[config.mk]
export PLATFORM = asap7
export DESIGN_NAME = latch_seq_flat
export DESIGN_NICKNAME = d
export VERILOG_FILES = /design/src/rtl/latch_seq_if.sv /design/src/rtl/latch_seq.sv /design/src/flat_wrapper.sv
export SDC_FILE = /design/constraint.sdc
export NUM_CORES = 1
export LEC_CHECK = 0
export ABC_AREA = 0
export BUFFER_PORTS_ARGS = -buffer_cell BUFx4_ASAP7_75t_R
export CORE_ASPECT_RATIO = 0.7
export CORE_MARGIN = 0.75
export CORE_UTILIZATION = 55
export CORNER = BC
export CTS_BUF_LIST = BUFx8_ASAP7_75t_R
export DETAILED_ROUTE_END_ITERATION = 6
export PLACE_DENSITY = 0.77
export REMOVE_ABC_BUFFERS = 1
export SLEW_MARGIN = 30
export SYNTH_ARGS = -nofsm -noshare
export SYNTH_HDL_FRONTEND = slang
export SYNTH_SLANG_ARGS = --single-unit
[constraint.sdc]
# times in ps, capacitances in fF
create_clock -name CLK -period 260 [get_ports CLK]
set_input_delay 26 -clock CLK [delete_from_list [all_inputs] [get_ports CLK]]
set_output_delay 26 -clock CLK [all_outputs]
set_load 0.5 [all_outputs]
[src/rtl/latch_seq_if.sv]
// Control, raw-bit and word-output bundle of the latch TRNG sequencer.
// master drives RUN/DIV/BIT_IN; slave (the sequencer) drives the rest.
interface latch_seq_if;
  logic        RUN;
  logic [15:0] DIV;
  logic        BIT_IN;
  logic        LATCH_EN;
  logic        LATCH_RST;
  logic [31:0] DATA_OUT;
  logic        DATA_RE;
  logic        WARM;
  logic [4:0]  BITS;

  modport master (
    output RUN,
    output DIV,
    output BIT_IN,
    input  LATCH_EN,
    input  LATCH_RST,
    input  DATA_OUT,
    input  DATA_RE,
    input  WARM,
    input  BITS
  );

  modport slave (
    input  RUN,
    input  DIV,
    input  BIT_IN,
    output LATCH_EN,
    output LATCH_RST,
    output DATA_OUT,
    output DATA_RE,
    output WARM,
    output BITS
  );
endinterface

[src/rtl/latch_seq.sv]
// Latch TRNG sequencer: warm-up, then reset/evaluate/sample loop,
// packing 32 raw bits per word with a one-cycle strobe.
module latch_seq #(
  parameter int unsigned WARM_CYC = 1024,
  parameter int unsigned CW       = 16
) (
  input logic       CLK,
  input logic       RST,
  latch_seq_if.slave bus
);

  typedef enum logic [1:0] {
    IDLE,
    WARMUP,
    PRST,
    EVAL
  } state_t;

  localparam logic [CW-1:0] WLAST = CW'(WARM_CYC - 1);
  localparam logic [CW-1:0] ONE   = CW'(1);

  state_t        state, state_n;
  logic [CW-1:0] wcnt, wcnt_n;
  logic [CW-1:0] ecnt, ecnt_n;
  logic [CW-1:0] div_d;
  logic [31:0]   sr, sr_n;
  logic [31:0]   shifted;
  logic [31:0]   dout_q, dout_n;
  logic [4:0]    bits_q, bits_n;
  logic          re_q, re_n;
  logic          en_q, lrst_q, warm_q;

  assign div_d   = (bus.DIV == '0) ? ONE : CW'(bus.DIV);
  assign shifted = {sr[30:0], bus.BIT_IN};

  assign bus.LATCH_EN  = en_q;
  assign bus.LATCH_RST = lrst_q;
  assign bus.DATA_OUT  = dout_q;
  assign bus.DATA_RE   = re_q;
  assign bus.WARM      = warm_q;
  assign bus.BITS      = bits_q;

  // Next state and datapath; a dropped RUN overrides everything else.
  always_comb begin
    state_n = state;
    wcnt_n  = wcnt;
    ecnt_n  = ecnt;
    sr_n    = sr;
    bits_n  = bits_q;
    dout_n  = dout_q;
    re_n    = 1'b0;
    unique case (state)
      IDLE: begin
        if (bus.RUN) begin
          if (WARM_CYC > 0) begin
            state_n = WARMUP;
            wcnt_n  = '0;
          end else begin
            state_n = PRST;
          end
        end
      end
      WARMUP: begin
        if (wcnt == WLAST) begin
          state_n = PRST;
        end else begin
          wcnt_n = wcnt + ONE;
        end
      end
      PRST: begin
        ecnt_n  = div_d;
        state_n = EVAL;
      end
      EVAL: begin
        if (ecnt == ONE) begin
          sr_n    = shifted;
          bits_n  = bits_q + 5'd1;
          state_n = PRST;
          if (bits_q == 5'd31) begin
            dout_n = shifted;
            re_n   = 1'b1;
          end
        end else begin
          ecnt_n = ecnt - ONE;
        end
      end
      default: state_n = IDLE;
    endcase
    if (state != IDLE && !bus.RUN) begin
      state_n = IDLE;
      sr_n    = '0;
      bits_n  = '0;
      dout_n  = dout_q;
      re_n    = 1'b0;
    end
  end

  // State, counters and registered outputs.
  always_ff @(posedge CLK or posedge RST) begin
    if (RST) begin
      state  <= IDLE;
      wcnt   <= '0;
      ecnt   <= '0;
      sr     <= '0;
      bits_q <= '0;
      dout_q <= '0;
      re_q   <= 1'b0;
      en_q   <= 1'b0;
      lrst_q <= 1'b0;
      warm_q <= 1'b0;
    end else begin
      state  <= state_n;
      wcnt   <= wcnt_n;
      ecnt   <= ecnt_n;
      sr     <= sr_n;
      bits_q <= bits_n;
      dout_q <= dout_n;
      re_q   <= re_n;
      en_q   <= (state_n != IDLE);
      lrst_q <= (state_n == PRST);
      warm_q <= (state_n == WARMUP);
    end
  end

endmodule

[src/flat_wrapper.sv]
// flat-port wrapper written by rule: the top's interface ports become plain ports
module latch_seq_flat 
#(
  parameter int unsigned WARM_CYC = 1024,
  parameter int unsigned CW       = 16
)
  (CLK, RST, bus_RUN, bus_DIV, bus_BIT_IN, bus_LATCH_EN, bus_LATCH_RST, bus_DATA_OUT, bus_DATA_RE, bus_WARM, bus_BITS);
  latch_seq_if bus_i ();
  input logic CLK;
  input logic RST;
  input wire logic [$bits(bus_i.RUN)-1:0] bus_RUN;
  input wire logic [$bits(bus_i.DIV)-1:0] bus_DIV;
  input wire logic [$bits(bus_i.BIT_IN)-1:0] bus_BIT_IN;
  output wire logic [$bits(bus_i.LATCH_EN)-1:0] bus_LATCH_EN;
  output wire logic [$bits(bus_i.LATCH_RST)-1:0] bus_LATCH_RST;
  output wire logic [$bits(bus_i.DATA_OUT)-1:0] bus_DATA_OUT;
  output wire logic [$bits(bus_i.DATA_RE)-1:0] bus_DATA_RE;
  output wire logic [$bits(bus_i.WARM)-1:0] bus_WARM;
  output wire logic [$bits(bus_i.BITS)-1:0] bus_BITS;
  assign bus_i.RUN = bus_RUN;
  assign bus_i.DIV = bus_DIV;
  assign bus_i.BIT_IN = bus_BIT_IN;
  assign bus_LATCH_EN = bus_i.LATCH_EN;
  assign bus_LATCH_RST = bus_i.LATCH_RST;
  assign bus_DATA_OUT = bus_i.DATA_OUT;
  assign bus_DATA_RE = bus_i.DATA_RE;
  assign bus_WARM = bus_i.WARM;
  assign bus_BITS = bus_i.BITS;
  latch_seq #(.WARM_CYC(WARM_CYC), .CW(CW)) u_core (.CLK(CLK), .RST(RST), .bus(bus_i));
endmodule
Word-level counts from Yosys, hierarchy flattened
Cells that the tools add are included.
{ "word_totals": {"regBits": 106, "output_inout_bits": 41, "inputBits": 20} }
{ "classes": {"bitwise": 1, "mux": 21, "n_reduce_logical": 14, "eq_ne": 11, "add_sub_neg": 3} }
{ "op_table": {"columns": ["op", "count"], "rows": [
  ["2-to-1 mux 31 bit", 3],
  ["2-to-1 mux 16 bit", 4],
  ["one-hot mux 16 bit (2 select lines)", 2],
  ["adder 16 x 1 -> 16 bit, second input constant", 1],
  ["== test 16 x 1 -> 1 bit, second input constant", 1],
  ["== test 16 x 10 -> 1 bit, second input constant", 1],
  ["zero test 16 bit", 1],
  ["subtractor 16 x 1 -> 16 bit, second input constant", 1],
  ["2-to-1 mux 5 bit", 3],
  ["nonzero test 2 bit", 6],
  ["2-to-1 mux 2 bit", 4],
  ["one-hot mux 2 bit (4 select lines)", 1],
  ["== test 2 bit, second input constant", 3],
  ["inequality test 2 bit, second input constant", 3],
  ["adder 5 x 1 -> 5 bit, second input constant", 1],
  ["== test 5 bit, second input constant", 1],
  ["== test 2 x 1 -> 1 bit, second input constant", 2],
  ["2-to-1 mux 1 bit", 4],
  ["AND reduction 2 bit", 2],
  ["AND reduction 4 bit", 1],
  ["AND reduction 3 bit", 1],
  ["zero test 2 bit", 1],
  ["logical AND 1 bit", 1],
  ["zero test 1 bit", 1],
  ["inverter 1 bit", 1]
]} }

Depth between registers and ports, before layout
Gate-level depths: netlist (run 1).
{ "logic_depth": {"word_depth": 5, "depth_mapped": 8} }

Worst setup path before layout (run 1)
Ideal clock, no wire load.
{ "synth_timing": {"path_type": "register to register", "startpoint": "register u_core.wcnt[0]", "endpoint": "register u_core.wcnt[14]", "path_stages_with_launch": 7, "t_arrival_ps": 209.9, "setup_time_ps": 14.6, "slack_ps": 35.4, "n_path_buf": 1, "required_ps": 245.4, "path_cell_list": "DFFASRHQNx1 OR4x1 BUFx2 OR4x1 OR4x1 XOR2x2 AND2x2"} }
{ "synth_via": {"elab_chain_len": 3} }
{ "synth_rtl": {"columns": ["element", "line_no", "source"], "rows": [
  ["from (decl)", "latch_seq.sv:23", "logic [CW-1:0] wcnt, wcnt_n;"],
  ["from (signal assigned)", "latch_seq.sv:113", "wcnt <= wcnt_n;"],
  ["adder 16 x 1 -> 16 bit or == test 16 x 10 -> 1 bit (tied branches)", "latch_seq.sv:67, latch_seq.sv:64", null],
  ["2-to-1 mux 16 bit or inequality test 2 bit (tied branches)", null, null],
  ["one-hot mux 16 bit (2 select lines) or AND reduction 3 bit (tied branches)", null, null]
]} }
Parallel ways exist; a longest one is shown, timed or not. The select of a mux whose other input is x is not followed.
A chain may end at the register's enable or synchronous reset.

Worst setup path in the final report (run 1)
{ "layout_timing": {"startpoint": "register u_core.ecnt[1]", "endpoint": "register u_core.dout_q[14], in the netlist u_core.bus.DATA_OUT[14]"} }
{ "layout_via": {"elab_chain_len": 2} }
{ "layout_rtl": {"columns": ["element", "line_no", "source"], "rows": [
  ["from (decl)", "latch_seq.sv:24", "logic [CW-1:0] ecnt, ecnt_n;"],
  ["from (signal assigned)", "latch_seq.sv:114", "ecnt <= ecnt_n;"],
  ["== test 16 x 1 -> 1 bit", "latch_seq.sv:75", "if (ecnt == ONE) begin"],
  ["AND reduction 4 bit (no source line)", null, null],
  ["to (signal assigned)", "latch_seq.sv:117", "dout_q <= dout_n;"],
  ["to (decl)", "latch_seq.sv:28", "logic [31:0] dout_q, dout_n;"]
]} }
No other way between the ends.

==> impl_metrics.json, run 1 <==
{
  "status": "finished clean",
  "setup_violations": 0,
  "numCtsBuffers": 9,
  "relSlewSlack_pct": 54.7,
  "final_nets": 714,
  "ys_seq_area_share_pct": 51.4,
  "yosys.area_share.simple_pct": 19.1,
  "dieArea_um2": 181,
  "clock_sinks": 106,
  "p_per_area_nw_per_um2": 9930,
  "synth-compound-area-share_pct": 19.6,
  "num_io_pins": 61,
  "final_antenna_net_count": 0,
  "synth_comb_area_leader": "compound AO/OA/AOI/OAI gates",
  "cp.required_ps": 288,
  "rows": 36,
  "cp-start-kind": "flop",
  "synth_top_area_share_pct": 51.4,
  "crit_type": "flop to flop",
  "hold_viol_final": 0,
  "core_um2": 138,
  "drt_iter0_markers": 187,
  "wire_per_inst_um": 1.79,
  "ys_seq_elements": 106,
  "io_buffer_count": 60,
  "first_pass_iters": 6,
  "clockBufferDepth": 2,
  "cts_setup_buffers": 0,
  "routed_via_density": 6.95,
  "num_vias": 5357,
  "cts_resized": 0,
  "synth_area_per_cell_um2": 0.148,
  "holdBufCountCts": 1,
  "cap_violations": 0,
  "die_w_um": 15.7,
  "clk_pin_slew_ps": 16,
  "worstPathMaxFanout": 25,
  "period_share_pct": 89.1,
  "fmax_mhz": 4320,
  "root_buffer": "BUFx8",
  "fin_skew_ps": 4.55,
  "clk_latency_ps": 44,
  "crit_arrival_ps": 260,
  "worst_ir_drop_vdd_uv": 4140,
  "synth_common_cells": "DFFASRHQNx1 (106), INVx1 (84), NAND2x1 (46)",
  "num_antenna_cells": 0,
  "ys.flop_type": "DFFASRHQNx1",
  "synth_warnings": 1,
  "initial_core_util_pct": 56.6,
  "p_leak_nw": 51.4,
  "setup-tns-final_ps": 0,
  "hp-class": "input pin to flop",
  "synth_cell_types": 32,
  "wl_um": 1380,
  "rsz0062_at_grt": "false",
  "worstMarginPinSlew_ps": 145,
  "period_minus_slack_ps": 232,
  "ys_top_cells_by_area": "DFFASRHQNx1 (51%), OA211x2 (6.0%), OA21x2 (5.7%)",
  "async_flop_share_pct": 100,
  "grt-ovfl-total": 0,
  "grt_pass1_wl_um": 2320,
  "area_delta_synth_final_pct": 19.0,
  "synthXorXnorAreaFrac_pct": 1.03,
  "grt_usage_pct": 9.80,
  "grt_pass1_vias": 4943,
  "cts_htree_levels": 3,
  "hpwlAfterDp_um": 992,
  "synthCells": 530,
  "cts_tree": "built",
  "drc": 0,
  "end_kind": "flop",
  "place_congestion": 0.544,
  "yosysMostFrequentCell": "DFFASRHQNx1",
  "syn_area_um2": 78.2,
  "grt_max_degree": 42,
  "synthAdderAreaFrac_pct": 0,
  "die_height_um": 11.5,
  "synth_top_cell_by_area": "DFFASRHQNx1",
  "totalPowerFinal_mw": 0.923,
  "drive_above_1_share_pct": 33.6,
  "drv_slew": 0
}
## final timing paths
path | startpoint | depth (start not counted) | slack [ps] | endpoint
worst max-delay path | u_core.ecnt[1]$_DFFE_PP0P_ | 5 | 28 | u_core.bus.DATA_OUT[14]$_DFFE_PP0P_
worst min-delay path | bus_DIV[7] | 3 | 1 | u_core.ecnt[7]$_DFFE_PP0P_
worst max register to register | u_core.ecnt[1]$_DFFE_PP0P_ | 5 | 28 | u_core.bus.DATA_OUT[14]$_DFFE_PP0P_
worst min register to register | u_core.ecnt[14]$_DFFE_PP0P_ | 1 | 40 | u_core.ecnt[14]$_DFFE_PP0P_
max in group asynchronous | RST | 3 | 168 | u_core.sr[29]$_DFFE_PP0P_
min in group asynchronous | RST | 2 | 12 | u_core.bus.DATA_OUT[9]$_DFFE_PP0P_
## cell type report
cell class,instances,area [µm²]
multi-input cells,306,31.0
fillers,695,45.0
well taps,72,2.10
tie cells,106,4.64
repair buffers,81,8.46
clock buffers,9,1.57
clock inverters,7,1.36
flip-flops and latches,106,40.2
inverters,84,3.69
## per-layer routing
layer	routed length, µm	up-vias	track usage (%)
M7	0	-	0
M5	29	0	1.94
M4	153	55	2.71
M3	658	373	18.8
M1	-	1985	-
M2	540	2944	25.0
M6	0	0	0
## power breakdown
group          total (mW)  switching [mW]  internal, mW
clock               0.416           0.236         0.180
sequential          0.386          0.0138         0.372
combinational       0.122          0.0743        0.0474
total               0.923           0.324         0.599
## cells in the final DEF (no fill, tap or decap), drive strengths merged, types with 21 or more instances in the layout
cell type  netlist  final
TIEHI            1    106
OA21            44     44
DFFASRHQN      106    106
OR2             34     34
AO21            24     24
NAND2           46     46
OA211           40     40
INV             84     88
BUF             33     90
AND3            21     21
## kinds of logic after synthesis
kind of cell | Yosys count
other | 1
AND/OR/NAND/NOR | 160
buffers and inverters | 117
flip-flops | 106
AO/OA/AOI/OAI | 141
XOR/XNOR | 5
## critical path, stage by stage, from the launching register on
cell,delay [ps]
DFFASRHQNx1,56
AND4x1,31
AND5x2,39
AND3x4,42
BUFx6f,24
OA21x2,17
## registers in the layout, summed over array words and instances, names as in the netlist, 2 cells and up
| register | count |
|---|---|
| u_core.wcnt | 16 |
| u_core.ecnt | 16 |
| u_core.sr | 31 |
| u_core.bus.DATA_OUT | 32 |
| u_core.state | 2 |
| u_core.bus.BITS | 5 |
## per-stage QoR
stage,area [µm²],setup WS [ps],hold slack [ps],cells,utilization (%)
final,93.0,28.3,0.974,771,67.4
after CTS,93.0,31.9,0.397,770,67.3
after detailed placement,90.0,35.7,35.5,753,65.2
after floorplan,79.5,-52.1,16.0,602,-
after global placement,90.0,37.7,35.4,753,65.2
after global routing,93.0,25.9,0.199,771,67.4
Note: power is estimated with default switching activity, not from simulation.
==> inputs of run 2 (changes only) <==
==> constraint.sdc (replaced) <==
# times in ps, capacitances in fF
create_clock -name CLK -period 290 [get_ports CLK]
set_input_delay 29 -clock CLK [delete_from_list [all_inputs] [get_ports CLK]]
set_output_delay 29 -clock CLK [all_outputs]
set_load 0.5 [all_outputs]
==> run 2 against run 1 <==
Cell count down 0.91%. Via count down 1.7%. Cell area down 1.8%. Combinational power down 13%. Clock-buffer cell count up 2. Sequential share of layout area up 0.78 points. Global-route usage down 0.14 points. Register-to-register slack better by 18 ps. Critical path type unchanged.
==> impl_metrics.json, run 2 (synthesis results as in run 1) <==
{
  "routed_via_density": 6.90,
  "worst_ir_drop_vdd_uv": 3260,
  "crit_cells": 5,
  "cap_violations": 0,
  "worstReg2RegEnd": "u_core.bus.DATA_OUT[18]$_DFFE_PP0P_",
  "worstPathMaxFanout": 29,
  "crit_arrival_ps": 272,
  "period_minus_slack_ps": 244,
  "grt_usage_pct": 9.66,
  "utilization_pct": 66.2,
  "grt_pass1_vias": 4935,
  "p_per_area_nw_per_um2": 8980,
  "path_buf_inv": 1,
  "hold_viol_final": 0,
  "crit_start": "u_core.ecnt[9]$_DFFE_PP0P_",
  "status": "finished clean",
  "wl_um": 1390,
  "crit_type": "flop to flop",
  "relSlewSlack_pct": 61.5,
  "die_height_um": 11.5,
  "dieArea_um2": 181,
  "hpwlAfterDp_um": 975,
  "first_pass_iters": 4,
  "p_leak_nw": 50.0,
  "cp-start-kind": "flop",
  "pre_cts_slack_ps": 52.0,
  "reg2reg_from": "u_core.ecnt[9]$_DFFE_PP0P_",
  "clk_pin_slew_ps": 15,
  "core_um2": 138,
  "hp-class": "input pin to flop",
  "critPathMaxStageDelay_ps": 52,
  "num_vias": 5268,
  "clock_sinks": 106,
  "clockBufferDepth": 2,
  "rsz0062_at_grt": "false",
  "period_share_pct": 84.2,
  "fmax_mhz": 4100,
  "grt_pass1_wl_um": 2320,
  "largest_reg_flops": 32,
  "endpoint": "u_core.bus.DATA_OUT[18]$_DFFE_PP0P_",
  "area_delta_synth_final_pct": 16.9,
  "nFillCells": 698,
  "grt_max_degree": 45,
  "place_congestion": 0.560,
  "crit_slowest_cell": "DFFASRHQNx1",
  "root_buffer": "BUFx8",
  "die_w_um": 15.7,
  "clk_latency_ps": 42,
  "worst_slack_ps": 45.9,
  "cp.required_ps": 318,
  "numCtsBuffers": 9,
  "cts_resized": 0,
  "final_cell_mix": "DFFASRHQNx1 (106), TIEHIx1 (106), INVx1 (85)",
  "wire_per_inst_um": 1.82,
  "worstMarginPinSlew_ps": 123,
  "cts_htree_levels": 3,
  "num_antenna_cells": 0,
  "final_nets": 707,
  "final_antenna_net_count": 0,
  "num_io_pins": 61,
  "regToRegSetupSlack_ps": 46,
  "fin_skew_ps": 3.53,
  "initial_core_util_pct": 56.6,
  "drc": 0,
  "setup_violations": 0,
  "cts_tree": "built",
  "reg2regPathDepth": 5,
  "worst_path_dominant_cell_family": "simple AND/OR/NAND/NOR gates",
  "drv_slew": 0,
  "drive_above_1_share_pct": 32.7,
  "worstPathCellList": "AND4x1 > AND5x2 > AND3x4 > BUFx3 > OA21x2",
  "end_kind": "flop",
  "drt_iter0_markers": 131,
  "grt-ovfl-total": 0,
  "io_buffer_count": 60,
  "rows": 36,
  "setup-tns-final_ps": 0
}
[run 2: changes by cell type in the layout (fill, tap and decap cells not counted), sizes merged]
cell / change
BUF: -5
CKINVDC: -3
INV: +1
[run 2: power breakdown]
group	switching [mW]	internal [mW]	leakage [nW]
Sequential	0.0132	0.334	10.8
Combinational	0.0652	0.0406	37.2
Clock	0.187	0.180	1.92
[run 2: what timing repair did]
action / 4_1_cts / 5_1_grt
hold buffers: 1 / 0
hold endpoints to repair: 1 / 0
setup buffers: 0 / 0
[run 2: worst register-to-register path: stages (launching register included)]
cell	delay, ps
DFFASRHQNx1	52
AND4x1	39
AND5x2	39
AND3x4	42
BUFx3	38
OA21x2	20
[run 2: stage by stage]
step / cells / cell area [µm²] / hold WS, ps / total power [mW]
6_report: 764 / 91.4 / 4.73 / 0.820
3_3_place_gp: 747 / 89.0 / 38.4 / 0.459
2_1_floorplan: 602 / 79.5 / 19.0 / 0.435
5_1_grt: 764 / 91.4 / 4.11 / 0.845
4_1_cts: 764 / 91.4 / 4.05 / 0.823
3_5_place_dp: 747 / 89.0 / 38.6 / 0.460
[run 2: per-layer routing]
| layer | vias up | global-route usage [%] | routed length (µm) |
|---|---|---|---|
| M3 | 311 | 18.3 | 647 |
| M6 | 0 | 0 | 0 |
| M4 | 45 | 2.69 | 144 |
| M2 | 2941 | 24.9 | 562 |
| M1 | 1971 | - | - |
| M7 | - | 0 | 0 |
| M5 | 0 | 2.00 | 33 |
[run 2: final cells by class]
cell class / count / area (µm²) / share of cell area, %
Sequential cell: 106 / 40.2 / 44.0
Multi-Input combinational cell: 306 / 31.0 / 34.0
Timing Repair Buffer: 74 / 7.45 / 8.15
Tie cell: 106 / 4.64 / 5.07
Inverter: 84 / 3.69 / 4.04
Tap cell: 72 / 2.10 / 2.30
Clock buffer: 11 / 1.92 / 2.11
Clock inverter: 5 / 0.365 / 0.399
[run 2: worst min path at each step]
stage | start | end | slack (ps) | cells past startpoint
6_report | bus_RUN | u_core.bus.LATCH_EN$_DFF_PP0_ | 5 | 2
4_1_cts | bus_DIV[3] | u_core.ecnt[3]$_DFFE_PP0P_ | 4 | 3
3_3_place_gp | bus_RUN | u_core.bus.LATCH_EN$_DFF_PP0_ | 38 | 1
5_1_grt | bus_RUN | u_core.bus.LATCH_EN$_DFF_PP0_ | 4 | 2
3_5_place_dp | bus_RUN | u_core.bus.LATCH_EN$_DFF_PP0_ | 39 | 1
2_1_floorplan | bus_RUN | u_core.bus.LATCH_EN$_DFF_PP0_ | 19 | 0
==> inputs of run 3 (changes only) <==
--- a/config.mk
+++ b/config.mk
@@ -13,7 +13,7 @@
 export CORNER = BC
 export CTS_BUF_LIST = BUFx8_ASAP7_75t_R
 export DETAILED_ROUTE_END_ITERATION = 6
-export PLACE_DENSITY = 0.77
+export PLACE_DENSITY = 0.8
 export REMOVE_ABC_BUFFERS = 1
 export SLEW_MARGIN = 30
 export SYNTH_ARGS = -nofsm -noshare
==> constraint.sdc (replaced) <==
# times in ps, capacitances in fF
create_clock -name CLK -period 210 [get_ports CLK]
set_input_delay 21 -clock CLK [delete_from_list [all_inputs] [get_ports CLK]]
set_output_delay 21 -clock CLK [all_outputs]
set_load 0.5 [all_outputs]
==> run 3 against run 2 <==
The run now ends with negative setup slack unresolved. Total power increased by 46%. Clock power rose by 46%. Via count grew 5.6%. Maximum frequency up 15%. Clock-buffer cell count shrank 1. Die area is the same. Cell area grew 6.9%. First-iteration DRC count increased by 32%. Hold slack improved by 2.7 ps. Clock skew increased by 0.53 ps. Flip-flop and latch count stayed put. Highest routed layer unchanged.
==> impl_metrics.json, run 3 (synthesis results as in run 1) <==
{
  "wl_m2_um": 554,
  "hpwlAfterDp_um": 1050,
  "utilization_pct": 70.8,
  "grt_pass1_vias": 5148,
  "cts_htree_levels": 3,
  "path_buf_inv": 1,
  "switching_share_pct": 34.4,
  "period_minus_slack_ps": 212,
  "intPower_mw": 0.787,
  "setup_violations": 2,
  "root_buffer": "BUFx8",
  "core_um2": 138,
  "die_height_um": 11.5,
  "final_cell_mix": "DFFASRHQNx1 (106), TIEHIx1 (106), INVx1 (83)",
  "num_vias": 5564,
  "place_congestion": 0.557,
  "worstPathMaxFanout": 30,
  "grt-ovfl-total": 0,
  "worst_path_dominant_cell_family": "simple AND/OR/NAND/NOR gates",
  "crit_type": "flop to flop",
  "worstPathCellList": "NOR3x1 > AND5x2 > AND3x4 > BUFx10 > OA21x2",
  "switchingPower_mw": 0.412,
  "grt_pass1_wl_um": 2420,
  "clock_sinks": 106,
  "worstMarginPinSlew_ps": 93.6,
  "dieArea_um2": 181,
  "rows": 36,
  "largest_reg_flops": 32,
  "cp.required_ps": 239,
  "first_pass_iters": 6,
  "crit_arrival_ps": 241,
  "fin_skew_ps": 4.06,
  "wire_per_inst_um": 1.79,
  "wl_um": 1460,
  "p_seq_share_pct": 39.2,
  "hold_viol_final": 0,
  "p_per_area_nw_per_um2": 12300,
  "status": "finished with violations",
  "numCtsBuffers": 9,
  "end_kind": "flop",
  "relSlewSlack_pct": 70.8,
  "worst_ir_drop_vdd_uv": 5660,
  "cts_tree": "built",
  "num_io_pins": 61,
  "die_w_um": 15.7,
  "area_delta_synth_final_pct": 25.0,
  "cp-start-kind": "flop",
  "period_share_pct": 101,
  "drive_above_1_share_pct": 39.2,
  "final_antenna_net_count": 0,
  "cap_violations": 0,
  "io_buffer_count": 60,
  "p_clk_share_pct": 44.7,
  "worst_slack_ps": -1.77,
  "dr_wl_m3_um": 725,
  "grt_max_degree": 38,
  "drt_iter0_markers": 173,
  "hp-class": "input pin to flop",
  "holdWs_ps": 7.44,
  "fmax_mhz": 4720,
  "wl_m4_um": 150,
  "clockBufferDepth": 2,
  "clk_latency_ps": 44,
  "violations": "negative setup slack",
  "p_leak_nw": 58.2,
  "combinationalPowerShare_pct": 16.1,
  "totalPowerFinal_mw": 1.20,
  "initial_core_util_pct": 56.6,
  "drv_slew": 0,
  "final_nets": 763,
  "crit_slowest_cell": "DFFASRHQNx1",
  "num_antenna_cells": 0,
  "drc": 0,
  "clk_pin_slew_ps": 16,
  "critPathMaxStageDelay_ps": 54,
  "grt_usage_pct": 10.1,
  "routed_via_density": 6.79
}
## run 3: power groups by stage
stage | registers [mW] | logic, mW | clock network [mW]
2_1_floorplan | 0.498 | 0.103 | 0
3_3_place_gp | 0.482 | 0.179 | 0
3_5_place_dp | 0.483 | 0.181 | 0
4_1_cts | 0.471 | 0.184 | 0.539
5_1_grt | 0.470 | 0.202 | 0.561
6_report | 0.470 | 0.192 | 0.536
## run 3: layout make-up
class,count,area (µm²)
repair buffers,130,12.8
tie cells,106,4.64
flip-flops and latches,106,40.2
inverters,84,3.69
clock inverters,6,1.09
fillers,682,40.3
clock buffers,10,1.75
well taps,72,2.10
multi-input cells,306,31.5
## run 3: tightest hold or removal path, cell delays in order
cell and delay, ps:
BUFx4 16, NAND2x1 7, OA21x2 13, OAI22x1 5
## run 3: per-stage QoR
stage          instances  cell area (µm²)  setup TNS [ps]  setup slack, ps
2_1_floorplan        602             79.5           -8363             -102
3_3_place_gp         788             93.0               0             2.76
3_5_place_dp         788             93.0               0             1.21
4_1_cts              810             96.3               0             2.17
5_1_grt              820             97.7           -2.91            -1.48
6_report             820             97.7           -1.77            -1.77
## run 3: worst paths after layout
kind | to | start | depth (start not counted) | slack (ps)
worst min register to register | u_core.ecnt[14]$_DFFE_PP0P_ | u_core.ecnt[14]$_DFFE_PP0P_ | 1 | 40
worst max register to register | u_core.bus.DATA_OUT[24]$_DFFE_PP0P_ | u_core.state[1]$_DFF_PP0_ | 5 | -2
max in group asynchronous | u_core.sr[3]$_DFFE_PP0P_ | RST | 4 | 134
worst min-delay path | u_core.ecnt[9]$_DFFE_PP0P_ | bus_DIV[9] | 4 | 7
worst max-delay path | u_core.bus.DATA_OUT[24]$_DFFE_PP0P_ | u_core.state[1]$_DFF_PP0_ | 5 | -2
min in group asynchronous | u_core.wcnt[10]$_DFFE_PP0P_ | RST | 3 | 9
## run 3: layer usage
layer	up-vias	track usage (%)	share of wire (%)
M1	2083	-	-
M2	3086	24.5	38
M3	346	20.3	50
M4	49	2.87	10
M5	0	2.12	2.2
M6	0	0	0
M7	-	0	0
## run 3: timing repair
item,in CTS,in global routing
hold buffers,6,1
pin swaps,0,6
gates resized for setup,1,9
setup buffers,0,9
endpoints found under the setup margin,10,22
endpoints found under the hold margin,10,1
